$ cat src/rtl/lane_scheduler.sv
// Round-robin burst arbiter: four 8-bit lanes -> one registered byte stream, 1-cycle accept-to-output, stalls lanes when Salida is held.
// Optional LANE0_PRIO_EN: lane 0 wins every arbitration it participates in; default build is pure round-robin.
module lane_scheduler #(
  parameter int MAX_BURST = 4
) (
  input  logic       clk_4f,
  input  logic       reset,
  input  logic [7:0] Entrada0,
  input  logic [7:0] Entrada1,
  input  logic [7:0] Entrada2,
  input  logic [7:0] Entrada3,
  input  logic       validEntrada0,
  input  logic       validEntrada1,
  input  logic       validEntrada2,
  input  logic       validEntrada3,
  output logic       ready0,
  output logic       ready1,
  output logic       ready2,
  output logic       ready3,
  output logic [7:0] Salida,
  output logic       validsalida,
  input  logic       readySalida,
  output logic [1:0] grant,
  output logic       active
);

  typedef enum logic {IDLE, BURST} state_t;

  localparam logic [3:0] LAST_BEAT = 4'(MAX_BURST - 1);

  logic [3:0][7:0] lane_dat;
  logic [3:0]      lane_vld;

  state_t     state_q, state_d;
  logic [1:0] ptr_q, ptr_d;
  logic [1:0] grant_q, grant_d;
  logic [3:0] beat_q, beat_d;
  logic [7:0] dat_q, dat_d;
  logic       vld_q, vld_d;

  logic       can_acc;
  logic       sel_vld;
  logic       xfer;
  logic       found;
  logic [1:0] pick;

  assign lane_dat = {Entrada3, Entrada2, Entrada1, Entrada0};
  assign lane_vld = {validEntrada3, validEntrada2, validEntrada1, validEntrada0};

  assign can_acc = !vld_q || readySalida;
  assign sel_vld = lane_vld[grant_q];
  // Reset gates the handshake so a lane byte in flight during reset is never acked.
  assign xfer    = (state_q == BURST) && sel_vld && can_acc && !reset;

  always_comb begin
    found = |lane_vld;
    pick  = ptr_q;
    // Walk offsets from farthest to nearest so the lane closest to ptr wins.
    for (int k = 3; k >= 0; k--) begin
      if (lane_vld[ptr_q + 2'(k)]) begin
        pick = ptr_q + 2'(k);
      end
    end
`ifdef LANE0_PRIO_EN
    if (lane_vld[0]) begin
      pick = 2'd0;
    end
`else
`endif
  end

  always_ff @(posedge clk_4f) begin
    if (reset) begin
      state_q <= IDLE;
      ptr_q   <= 2'd0;
      grant_q <= 2'd0;
      beat_q  <= 4'd0;
      dat_q   <= 8'h00;
      vld_q   <= 1'b0;
    end else begin
      state_q <= state_d;
      ptr_q   <= ptr_d;
      grant_q <= grant_d;
      beat_q  <= beat_d;
      dat_q   <= dat_d;
      vld_q   <= vld_d;
    end
  end

  always_comb begin
    state_d = state_q;
    ptr_d   = ptr_q;
    grant_d = grant_q;
    beat_d  = beat_q;
    dat_d   = dat_q;
    vld_d   = vld_q;

    case (state_q)
      IDLE: begin
        if (found) begin
          state_d = BURST;
          grant_d = pick;
          beat_d  = 4'd0;
        end
      end
      BURST: begin
        if (!sel_vld) begin
          state_d = IDLE;
          ptr_d   = grant_q + 2'd1;
        end else if (xfer) begin
          if (beat_q == LAST_BEAT) begin
            state_d = IDLE;
            ptr_d   = grant_q + 2'd1;
          end else begin
            beat_d = beat_q + 4'd1;
          end
        end
      end
      default: state_d = IDLE;
    endcase

    // A new byte overwrites the one being drained in the same cycle, so bursts run gap-free.
    if (xfer) begin
      dat_d = lane_dat[grant_q];
      vld_d = 1'b1;
    end else if (readySalida) begin
      vld_d = 1'b0;
    end
  end

  always_comb begin
    active      = (state_q == BURST);
    grant       = grant_q;
    Salida      = dat_q;
    validsalida = vld_q;
    ready0      = xfer && (grant_q == 2'd0);
    ready1      = xfer && (grant_q == 2'd1);
    ready2      = xfer && (grant_q == 2'd2);
    ready3      = xfer && (grant_q == 2'd3);
  end

endmodule

$ cat config.mk
export PLATFORM = ihp-sg13g2
export DESIGN_NAME = lane_scheduler
export DESIGN_NICKNAME = d
export VERILOG_FILES = /design/src/rtl/lane_scheduler.sv
export SDC_FILE = /design/constraint.sdc
export NUM_CORES = 1
export LEC_CHECK = 0
export BUFFER_PORTS_ARGS = -buffer_cell sg13g2_buf_2
export CORE_ASPECT_RATIO = 1.5
export CORE_MARGIN = 20
export CORE_UTILIZATION = 35
export CTS_BUF_LIST = sg13g2_buf_8
export DETAILED_ROUTE_END_ITERATION = 10
export PLACE_DENSITY = 0.65
export SLEW_MARGIN = 25
export SYNTH_ARGS = -nofsm -noshare
export SYNTH_HDL_FRONTEND = slang
export SYNTH_SLANG_ARGS = --single-unit
$ cat constraint.sdc
create_clock -name clk_4f -period 1.67 [get_ports clk_4f]
set_input_delay 0.2505 -clock clk_4f [delete_from_list [all_inputs] [get_ports clk_4f]]
set_output_delay 0.2505 -clock clk_4f [all_outputs]
set_load 0.01 [all_outputs]
==> results.md, run 1 <==
| Metric | Value | Unit |
|---|---|---|
| Width of the chip | 105 | um |
| Status | finished clean | - |
| Most frequent standard cell in the layout excluding fill and tap cells | buf_2 | - |
| Fraction of power consumed by combinational cells | 15.7 | % |
| FF/Latch Area | 882 | sq um |
| Global-route wire length before repair | 7720 | um |
| Clock Power Share | 29.7 | % |
| Data arrival time of the worst path | 1.15 | ns |
| Number of sinks handled by clock tree synthesis | 18 | - |
| Total Die Area | 0.0145 | sq mm |
| Power density cells | 394 | mW/mm^2 |
| Crit path launch type | register | - |
| Cell internal power dissipation | 0.000938 | W |
| Critical Path Start | grant[1] | - |
| Number of hold buffers added after CTS | 0 | - |
| Area of the core region | 0.00612 | sq mm |
| Clock latency on the worst-skew pair | 0.14 | ns |
| Total number of vias | 1146 | - |
| Final Setup Violations | 0 | - |
| Number of tap cells added at floorplan | 0 | - |
| Post-Synthesis Cell Area | 0.00222 | sq mm |
| Sequential area share after synthesis | 39.6 | % |
| Detail Route Antenna Nets | 0 | - |
| Tightest slew margin relative to the limit | 90.2 | % |
| Global-route usage over all layers | 5.20 | % |
| Final WL | 5230 | um |
| Via count normalized by instance count | 5.46 | - |
| TritonCTS Buffers | 5 | - |
| Effective utilization at floorplan | 36.3 | % |
| Clock slew seen by the registers of the worst setup and hold paths | 0.03 | ns |
| Kind of critical path | register to output pin | - |
| Post-synthesis cell type count | 28 | - |
| Row count | 25 | - |
| GP Congestion | 0.553 | - |
| Reg-to-reg endpoint | Salida[0] | - |
| Ordered list of cells on the worst path | mux4_1 > nand3_1 > nor3_1 > buf_2 | - |
| Start of the worst register-to-register path | grant[1] | - |
| Fraction of layout instances using a drive strength above 1 | 29.0 | % |
| Endpoint of the worst hold-timing path | active | - |
| Number of fill cells | 391 | - |
| Worst hold start | reset | - |
| Clock H-tree levels | 2 | - |
| Layout-stage area growth over the synthesis result | 31.5 | % |
| Cell type of the slowest stage on the worst timing path | dfrbpq_1 | - |
| Net Sw Power | 0.000214 | W |
| Number of nets at the end of the flow | 249 | - |
| DRC violation total after the first TritonRoute iteration | 74 | - |
| Endpoint kind of the worst setup timing path | output pin | - |
| Total negative slack for setup checks | 0 | ns |
| Maximum fanout count along the critical path | 6 | - |
| Achievable frequency | 712 | MHz |
| Max Buffers Root-to-Sink | 2 | - |
| Count of buffers added by post-CTS timing repair for setup | 0 | - |
| Overflow left after global routing | 0 | - |
| Final worst-path cycle share | 84.1 | % |
| Largest stage delay on the critical path | 0.29 | ns |
| Hpwl dp | 4340 | um |
| Max VDD drop | 0.00224 | V |
| Number of max-cap violations | 0 | - |
| Synth Instances | 130 | - |
| Vias in the first global route | 1167 | - |
| Number of hold violations in the final report | 0 | - |
| Seq pwr share | 54.6 | % |
| Worst hold slack | 0.271 | ns |
| Data required time of the worst path | 1.42 | ns |
| Wirelength per Cell | 24.9 | um |
| Antenna violations before repair | 0 | - |
| Final Critical Period | 1.40 | ns |
| Mean instance size in the synthesized netlist | 17.1 | sq um |
| Hold path depth | 2 | - |
| Path depth of the worst reg2reg path | 5 | - |
| Number of top-level pins | 55 | - |
| Antenna Cells | 0 | - |
| Post-route core utilization | 47.8 | % |
| Standby leakage power | 211 | nW |
| Vertical die dimension | 138 | um |
| Pins over their fanout limit | 0 | - |
| Clock skew | 0.00150 | ns |
| Area of combinational cells with multiple inputs | 0.00118 | sq mm |
| Worst hold path class | input port to register | - |
| Pin count of the biggest net entering global routing | 9 | - |
| DRC violations left | 0 | - |
| Most frequent cells in the layout | buf_2, nand2_1, dfrbpq_1, tiehi, a21oi_1 | - |
| PostCTS Resize Cnt | 0 | - |
| Slew @ Worst Pin | 0.246 | ns |
| Buffers on Ports | 54 | - |
| Synth warn | 1 | - |
| CTS tree | built | - |
| Pins Over Slew Limit | 0 | - |
| Register bit count reported by yosys | 18 | - |
| Unrepaired setup endpoints after global routing | false | - |
| Clock root cell | buf_8 | - |
| Worst reg-to-reg setup slack | 0.45 | ns |
| Sw Share | 18.6 | % |
| Number of detailed-route iterations in the first pass | 4 | - |
-- cells by family (layout without fill, tap and decap cells) --
| family | count (synthesis) | in the layout | share of synthesized area (%) |
|---|---|---|---|
| other cells | 1 | 18 | 0.326 |
| flops | 18 | 18 | 39.6 |
| simple gates | 54 | 54 | 20.7 |
| compound gates | 27 | 27 | 13.0 |
| xor+xnor | 1 | 1 | 0.653 |
| mux | 13 | 13 | 18.7 |
| buf+inv | 16 | 79 | 7.01 |
-- registers in the layout, summed over array words and instances (netlist names) --
signal       cells
ptr_q            2
beat_q           4
active           1
validsalida      1
grant            2
Salida           8
-- worst max-delay path by stage --
stage	end	slack [ns]	depth (start not counted)
finish	ready0	0.27	4
global route	ready0	0.14	4
CTS	ready0	0.23	4
detailed placement	ready0	0.37	5
global placement	ready0	0.40	5
floorplan	ready0	0.46	5
-- per-stage QoR --
step	setup slack, ns	cell area [sq um]	cells	power, W
6_report	0.266	2920	210	0.00115
3_5_place_dp	0.370	2800	203	0.000815
4_1_cts	0.231	2920	210	0.00117
5_1_grt	0.137	2920	210	0.00120
3_3_place_gp	0.405	2800	203	0.000814
2_1_floorplan	0.461	2350	147	0.000753
-- critical path: cells and delay by family, from the launching register on --
family | cells | cell delay (ns)
simple gates | 2 | 0.35
mux | 1 | 0.25
buf+inv | 1 | 0.12
flops | 1 | 0.29
-- routing by layer --
metal / routed length (um) / global-route usage [%] / part of all wire [%] / up-vias
Metal5: 0 / 0 / 0 / -
Metal4: 144 / 0 / 2.8 / 0
Metal3: 1950 / 7.24 / 37 / 19
Metal2: 3140 / 14.4 / 60 / 502
Metal1: - / - / - / 625
-- synth_stat cells, drive strengths merged --
cell type | number | area [sq um]
dfrbpq | 18 | 882
or2 | 1 | 9.07
or4 | 1 | 14.5
nor2b | 2 | 21.8
nor2 | 7 | 50.8
and2 | 5 | 45.4
and3 | 1 | 12.7
or3 | 1 | 12.7
a221oi | 3 | 43.5
nand2b | 4 | 36.3
xor2 | 1 | 14.5
mux2 | 4 | 72.6
nor3 | 4 | 36.3
a21oi | 13 | 118
o21ai | 3 | 27.2
a22oi | 1 | 10.8
nand2 | 21 | 152
mux4 | 9 | 343
nand3 | 4 | 36.3
nand4 | 3 | 32.7
tiehi | 1 | 7.26
a21o | 7 | 88.9
buf | 7 | 107
inv | 9 | 49.0
-- power groups by stage --
stage,combinational (W),sequential (W),clock (W)
floorplan,0.000122,0.000631,0
global placement,0.000181,0.000633,0
detailed placement,0.000181,0.000634,0
CTS,0.000182,0.000629,0.000355
global route,0.000196,0.000631,0.000374
finish,0.000181,0.000629,0.000343
-- final cells by class --
cell class	instances	area share [%]
Clock buffer	5	4.03
Clock inverter	2	0.372
Inverter	9	1.67
Multi-Input combinational cell	95	40.3
Sequential cell	18	30.1
Tie cell	18	4.47
Timing Repair Buffer	63	19.0
Note: power is estimated with default switching activity, not from simulation.
==> run 2: changes to the inputs <==
- PLACE_DENSITY: 0.65 -> 0.67
- clock period: 1.67 -> 1.2 ns (I/O delays scaled with it)
==> run 2 against run 1 <==
Final cell count up 3.8%. Utilization up 1.5 points. Critical path type unchanged. Register-to-register slack worse by 0.33 ns. Non-clock buffer count up 8. Wire length up 0.34%. Highest routed layer unchanged. Critical path depth up 1.
==> results.md, run 2 (synthesis gave the netlist of run 1 again) <==
| Metric | Value | Unit |
|---|---|---|
| Status | finished clean | - |
| Largest register FFs | 8 | - |
| TritonCTS Buffers | 5 | - |
| Vias in the first global route | 1138 | - |
| Clock root cell | buf_8 | - |
| Most frequent standard cell in the layout excluding fill and tap cells | buf_2 | - |
| Overflow left after global routing | 0 | - |
| Data arrival time of the worst path | 0.98 | ns |
| Cell internal power dissipation | 0.00131 | W |
| Net Sw Power | 0.000294 | W |
| Tightest slew margin relative to the limit | 92.7 | % |
| Row count | 25 | - |
| Clock H-tree levels | 2 | - |
| Fraction of power consumed by combinational cells | 17.0 | % |
| Data required time of the worst path | 1.02 | ns |
| Final worst-path cycle share | 96.3 | % |
| Global-route usage over all layers | 5.16 | % |
| Hpwl dp | 4560 | um |
| Seq pwr share | 53.9 | % |
| Wirelength per Cell | 24.1 | um |
| Total Die Area | 0.0145 | sq mm |
| Clock Power Share | 29.2 | % |
| Pin count of the biggest net entering global routing | 9 | - |
| Number of detailed-route iterations in the first pass | 4 | - |
| DRC violations left | 0 | - |
| Number of hold buffers added after CTS | 0 | - |
| Total negative slack for setup checks | 0 | ns |
| Global-route wire length before repair | 7750 | um |
| Number of nets at the end of the flow | 257 | - |
| Antenna violations before repair | 0 | - |
| Maximum fanout count along the critical path | 3 | - |
| Most frequent cells in the layout | buf_2, nand2_1, tiehi | - |
| CTS tree | built | - |
| Detail Route Antenna Nets | 0 | - |
| Number of sinks handled by clock tree synthesis | 18 | - |
| Kind of critical path | register to output pin | - |
| Number of max-cap violations | 0 | - |
| Number of hold violations in the final report | 0 | - |
| Worst reg-to-reg setup slack | 0.12 | ns |
| Achievable frequency | 866 | MHz |
| Endpoint kind of the worst setup timing path | output pin | - |
| Number of tap cells added at floorplan | 0 | - |
| Pins Over Slew Limit | 0 | - |
| Final WL | 5250 | um |
| Sw Share | 18.3 | % |
| Pins over their fanout limit | 0 | - |
| Clock latency on the worst-skew pair | 0.14 | ns |
| Layout-stage area growth over the synthesis result | 35.5 | % |
| Buffers on Ports | 54 | - |
| Effective utilization at floorplan | 36.3 | % |
| Max VDD drop | 0.0115 | V |
| Final Critical Period | 1.16 | ns |
| DRC violation total after the first TritonRoute iteration | 80 | - |
| Clock skew | 0.00203 | ns |
| Worst hold path class | input port to register | - |
| Total number of vias | 1182 | - |
| Area of the core region | 0.00612 | sq mm |
| Fraction of layout instances using a drive strength above 1 | 31.2 | % |
| Slew @ Worst Pin | 0.184 | ns |
| Standby leakage power | 207 | nW |
| Crit path launch type | register | - |
| GP Congestion | 0.510 | - |
| Via count normalized by instance count | 5.42 | - |
| Number of top-level pins | 55 | - |
| Clock slew seen by the registers of the worst setup and hold paths | 0.03 | ns |
| Antenna Cells | 0 | - |
| Vertical die dimension | 138 | um |
| Width of the chip | 105 | um |
| Power density cells | 533 | mW/mm^2 |
| Unrepaired setup endpoints after global routing | true | - |
| Final Setup Violations | 0 | - |
| Non-filler cells in the finished layout | 218 | - |
| Post-Place Cells | 210 | - |
| Max Buffers Root-to-Sink | 2 | - |
## run 2: changes by cell type in the layout (fill, tap and decap cells not counted), sizes merged
cell / delta
buf: +8
## run 2: final timing paths
path	end	start	depth (start not counted)
max	ready0	grant[1]	5
min	Salida[4]	reset	2
max reg2reg	Salida[5]	grant[1]	6
min reg2reg	Salida[7]	Salida[7]	2
## run 2: layout make-up
cell class,count,area (sq um)
fillers,384,3110
clock inverters,2,10.9
tie cells,18,131
repair buffers,71,624
clock buffers,5,118
flip-flops and latches,18,884
multi-input cells,95,1200
inverters,9,49.0
## run 2: repair_timing
action,CTS,global route
gates resized for setup,0,5
endpoints found under the setup margin,1,4
pin swaps,0,0
cloned,0,0
setup buffers,1,0
## run 2: through the flow
stage	power (W)	setup slack, ns	util, %	instance area (sq um)	hold slack, ns
2_1_floorplan	0.00105	0.0612	-	2350	0.297
3_3_place_gp	0.00114	0.0848	46.6	2860	0.289
3_5_place_dp	0.00114	0.0613	46.6	2860	0.295
4_1_cts	0.00162	0.0122	48.9	2990	0.217
5_1_grt	0.00168	-0.00582	49.2	3010	0.226
6_report	0.00161	0.0450	49.2	3010	0.221
## run 2: worst max-delay path, stage by stage (launching register included)
cell,delay (ns)
dfrbpq_2,0.19
mux4_1,0.21
nand3_1,0.14
buf_4,0.12
nor3_2,0.06
buf_2,0.11
## run 2: power groups by stage
stage	clock network (W)	registers [W]	logic [W]
finish	0.000469	0.000866	0.000273
global route	0.000513	0.000868	0.000295
floorplan	0	0.000878	0.000170
CTS	0.000487	0.000866	0.000272
global placement	0	0.000872	0.000267
detailed placement	0	0.000872	0.000270
## run 2: routing by layer
layer   vias to the layer above  global-route usage (%)  share of wire (%)  wire, um
Metal4                        0                       0                3.1       161
Metal1                      645                       -                  -         -
Metal3                       32                    7.11                 37      1970
Metal2                      505                    14.4                 59      3120
Metal5                        -                       0                  0         0
==> run 3: changes to the inputs <==
- ABC_AREA: unset -> 1
- RECOVER_POWER: unset -> 50
==> run 3 against run 2 <==
Total power is 19% higher. Non-clock buffer count is 2 higher. Via count is 17% higher. Final area is 1.9% higher. Wire length is 7.7% higher. Utilization is 0.92 points higher. Synthesized cell count is 36% higher. Final cell count is 23% higher. Clock power is 2% higher. First-iteration DRC count is 23% higher. Global-route usage is 0.49 points higher. Sequential cell count stayed put.
==> results.md, run 3 <==
| Metric | Value | Unit |
|---|---|---|
| DRC violation total after the first TritonRoute iteration | 98 | - |
| Clock latency on the worst-skew pair | 0.14 | ns |
| Effective utilization at floorplan | 36.4 | % |
| Most frequent standard cell in the layout excluding fill and tap cells | buf_2 | - |
| Overflow left after global routing | 0 | - |
| Mean instance size in the synthesized netlist | 12.6 | sq um |
| Largest stage delay on the critical path | 0.22 | ns |
| Row count | 25 | - |
| Final Setup Violations | 0 | - |
| Endpoint kind of the worst setup timing path | output pin | - |
| Wirelength per Cell | 21.0 | um |
| Final Critical Period | 1.15 | ns |
| Flip-flop cell with the highest count after synthesis | dfrbpq_1 | - |
| Pins Over Slew Limit | 0 | - |
| Achievable frequency | 871 | MHz |
| Worst path bufs/invs | 3 | - |
| Vertical die dimension | 138 | um |
| Max Buffers Root-to-Sink | 2 | - |
| Number of fill cells | 426 | - |
| Max VDD drop | 0.00322 | V |
| Worst reg-to-reg setup slack | 0.11 | ns |
| Hpwl dp | 4810 | um |
| Number of detailed-route iterations in the first pass | 4 | - |
| Number of max-cap violations | 0 | - |
| Worst path top cell family by delay | simple AND/OR/NAND/NOR gates | - |
| Register bit count reported by yosys | 18 | - |
| Antenna violations before repair | 0 | - |
| Buffers on Ports | 54 | - |
| Detail Route Antenna Nets | 0 | - |
| Kind of critical path | register to output pin | - |
| Post-synth top area share | 39.5 | % |
| Number of hold violations in the final report | 0 | - |
| GP Congestion | 0.484 | - |
| Number of sinks handled by clock tree synthesis | 18 | - |
| Reg-to-reg endpoint | Salida[0] | - |
| Hold path depth | 3 | - |
| Clock root cell | buf_8 | - |
| Most frequent cells in the layout | buf_2, nand2_1, nor2_1 | - |
| Fraction of layout instances using a drive strength above 1 | 24.9 | % |
| Number of top-level pins | 55 | - |
| Number of hold buffers added after CTS | 0 | - |
| Global-route usage over all layers | 5.66 | % |
| Width of the chip | 105 | um |
| Layout-stage area growth over the synthesis result | 37.6 | % |
| Cell accounting for the most synthesized area | dfrbpq_1 | - |
| Global-route wire length before repair | 8690 | um |
| Final worst-path cycle share | 95.6 | % |
| Tightest slew margin relative to the limit | 93.1 | % |
| Power density cells | 625 | mW/mm^2 |
| Ordered list of cells on the worst path | inv_4 > nor2_2 > nand2_1 > nand4_1 > nand2_2 > buf_8 > nor2b_1 > buf_2 | - |
| CTS tree | built | - |
| Synth Instances | 177 | - |
| Total Die Area | 0.0145 | sq mm |
| Largest register FFs | 8 | - |
| Post-synthesis cell type count | 25 | - |
| Pin count of the biggest net entering global routing | 9 | - |
| Area of the core region | 0.00612 | sq mm |
| Worst hold path class | input port to register | - |
| Post-Synthesis Cell Area | 0.00223 | sq mm |
| Crit path launch type | register | - |
| Cell type of the slowest stage on the worst timing path | dfrbpq_2 | - |
| Vias in the first global route | 1323 | - |
| TritonCTS Buffers | 5 | - |
| Standby leakage power | 194 | nW |
| Clock slew seen by the registers of the worst setup and hold paths | 0.03 | ns |
| Path depth of the worst reg2reg path | 10 | - |
| Data required time of the worst path | 1.02 | ns |
| Antenna Cells | 0 | - |
| Endpoint of the worst hold-timing path | validsalida | - |
| Total number of vias | 1385 | - |
| Total negative slack for setup checks | 0 | ns |
| Number of tap cells added at floorplan | 0 | - |
| Sequential area share after synthesis | 39.5 | % |
| Worst hold start | readySalida | - |
| Synth area leaders | dfrbpq_1, nand2_1, nor2_1 | - |
| Start of the worst register-to-register path | grant[1] | - |
| Post-route core utilization | 50.1 | % |
| Final WL | 5660 | um |
| Unrepaired setup endpoints after global routing | true | - |
| Via count normalized by instance count | 5.15 | - |
| Clock H-tree levels | 2 | - |
| Data arrival time of the worst path | 0.97 | ns |
| Most repeated cell in the gate-level netlist after synthesis | nand2_1 | - |
| Worst hold slack | 0.267 | ns |
| Slew @ Worst Pin | 0.172 | ns |
| Pins over their fanout limit | 0 | - |
| DRC violations left | 0 | - |
| Status | finished clean | - |
| Clock skew | 0.000843 | ns |
| Maximum fanout count along the critical path | 8 | - |
| Synth warn | 1 | - |
| Number of nets at the end of the flow | 308 | - |
| Synth top cells by count | nand2_1, nor2_1, a21oi_1, dfrbpq_1, a22oi_1 | - |
-- run 3: cell count changes after synthesis, moves of 7 or more --
cell and delta:
nor2_1 +23, a22oi_1 +15, mux4_1 -9, nand2_1 +11
a21o_1 -7, a21oi_1 +11
-- run 3: logic make-up after synthesis --
family | synth area share, %
simple gates | 32.0
flops | 39.5
buf+inv | 7.24
compound gates | 19.6
xor+xnor | 1.30
other cells | 0.325
-- run 3: tightest hold or removal path, cell delays in order --
cell      delay, ns
buf_2          0.05
nand2b_1       0.07
o21ai_1        0.06
-- run 3: worst max-delay path by stage --
stage	from	endpoint	slack, ns	cells past startpoint
2_1_floorplan	grant[1]	beat_q[1]	0.15	8
3_3_place_gp	grant[0]	ptr_q[0]	0.09	9
3_5_place_dp	grant[0]	beat_q[2]	0.06	9
4_1_cts	grant[0]	ready0	0.05	8
5_1_grt	ptr_q[0]	grant[0]	-0.005	10
6_report	grant[1]	ready0	0.05	8
-- run 3: what timing repair did --
action / in CTS / in global routing
hold endpoints to repair: 0 / 0
endpoints found under the setup margin: 4 / 6
gates resized for setup: 2 / 4
pin swaps: 0 / 1
setup buffers: 2 / 3
-- run 3: power breakdown --
part | switching, W | internal [W]
Clock | 0.000167 | 0.000311
Combinational | 0.000290 | 0.000217
Sequential | 0.0000417 | 0.000892
Total | 0.000499 | 0.00142
-- run 3: cell type report --
class                      instances  area [sq um]  area share (%)
clock buffer                       5           118            3.84
clock inverter                     2          10.9           0.355
inverter                          16          99.8            3.25
multi-input combinational        137          1190            38.8
sequential                        18           887            28.9
tie                               18           131            4.26
timing repair buffer              73           631            20.6
-- run 3: per-stage QoR --
step | cells | worst slack, ns | power (W) | area, sq um
final | 269 | 0.0525 | 0.00192 | 3070
after global routing | 269 | -0.00530 | 0.00202 | 3070
after CTS | 266 | 0.0451 | 0.00192 | 3050
after detailed placement | 257 | 0.0607 | 0.00143 | 2900
after global placement | 257 | 0.0935 | 0.00142 | 2900
after floorplan | 194 | 0.147 | 0.00125 | 2360
-- run 3: per-layer routing --
| layer | GRT usage (%) | wire [um] |
|---|---|---|
| Metal2 | 17.0 | 3550 |
| Metal3 | 6.83 | 1890 |
| Metal4 | 0 | 218 |
| Metal5 | 0 | 0 |
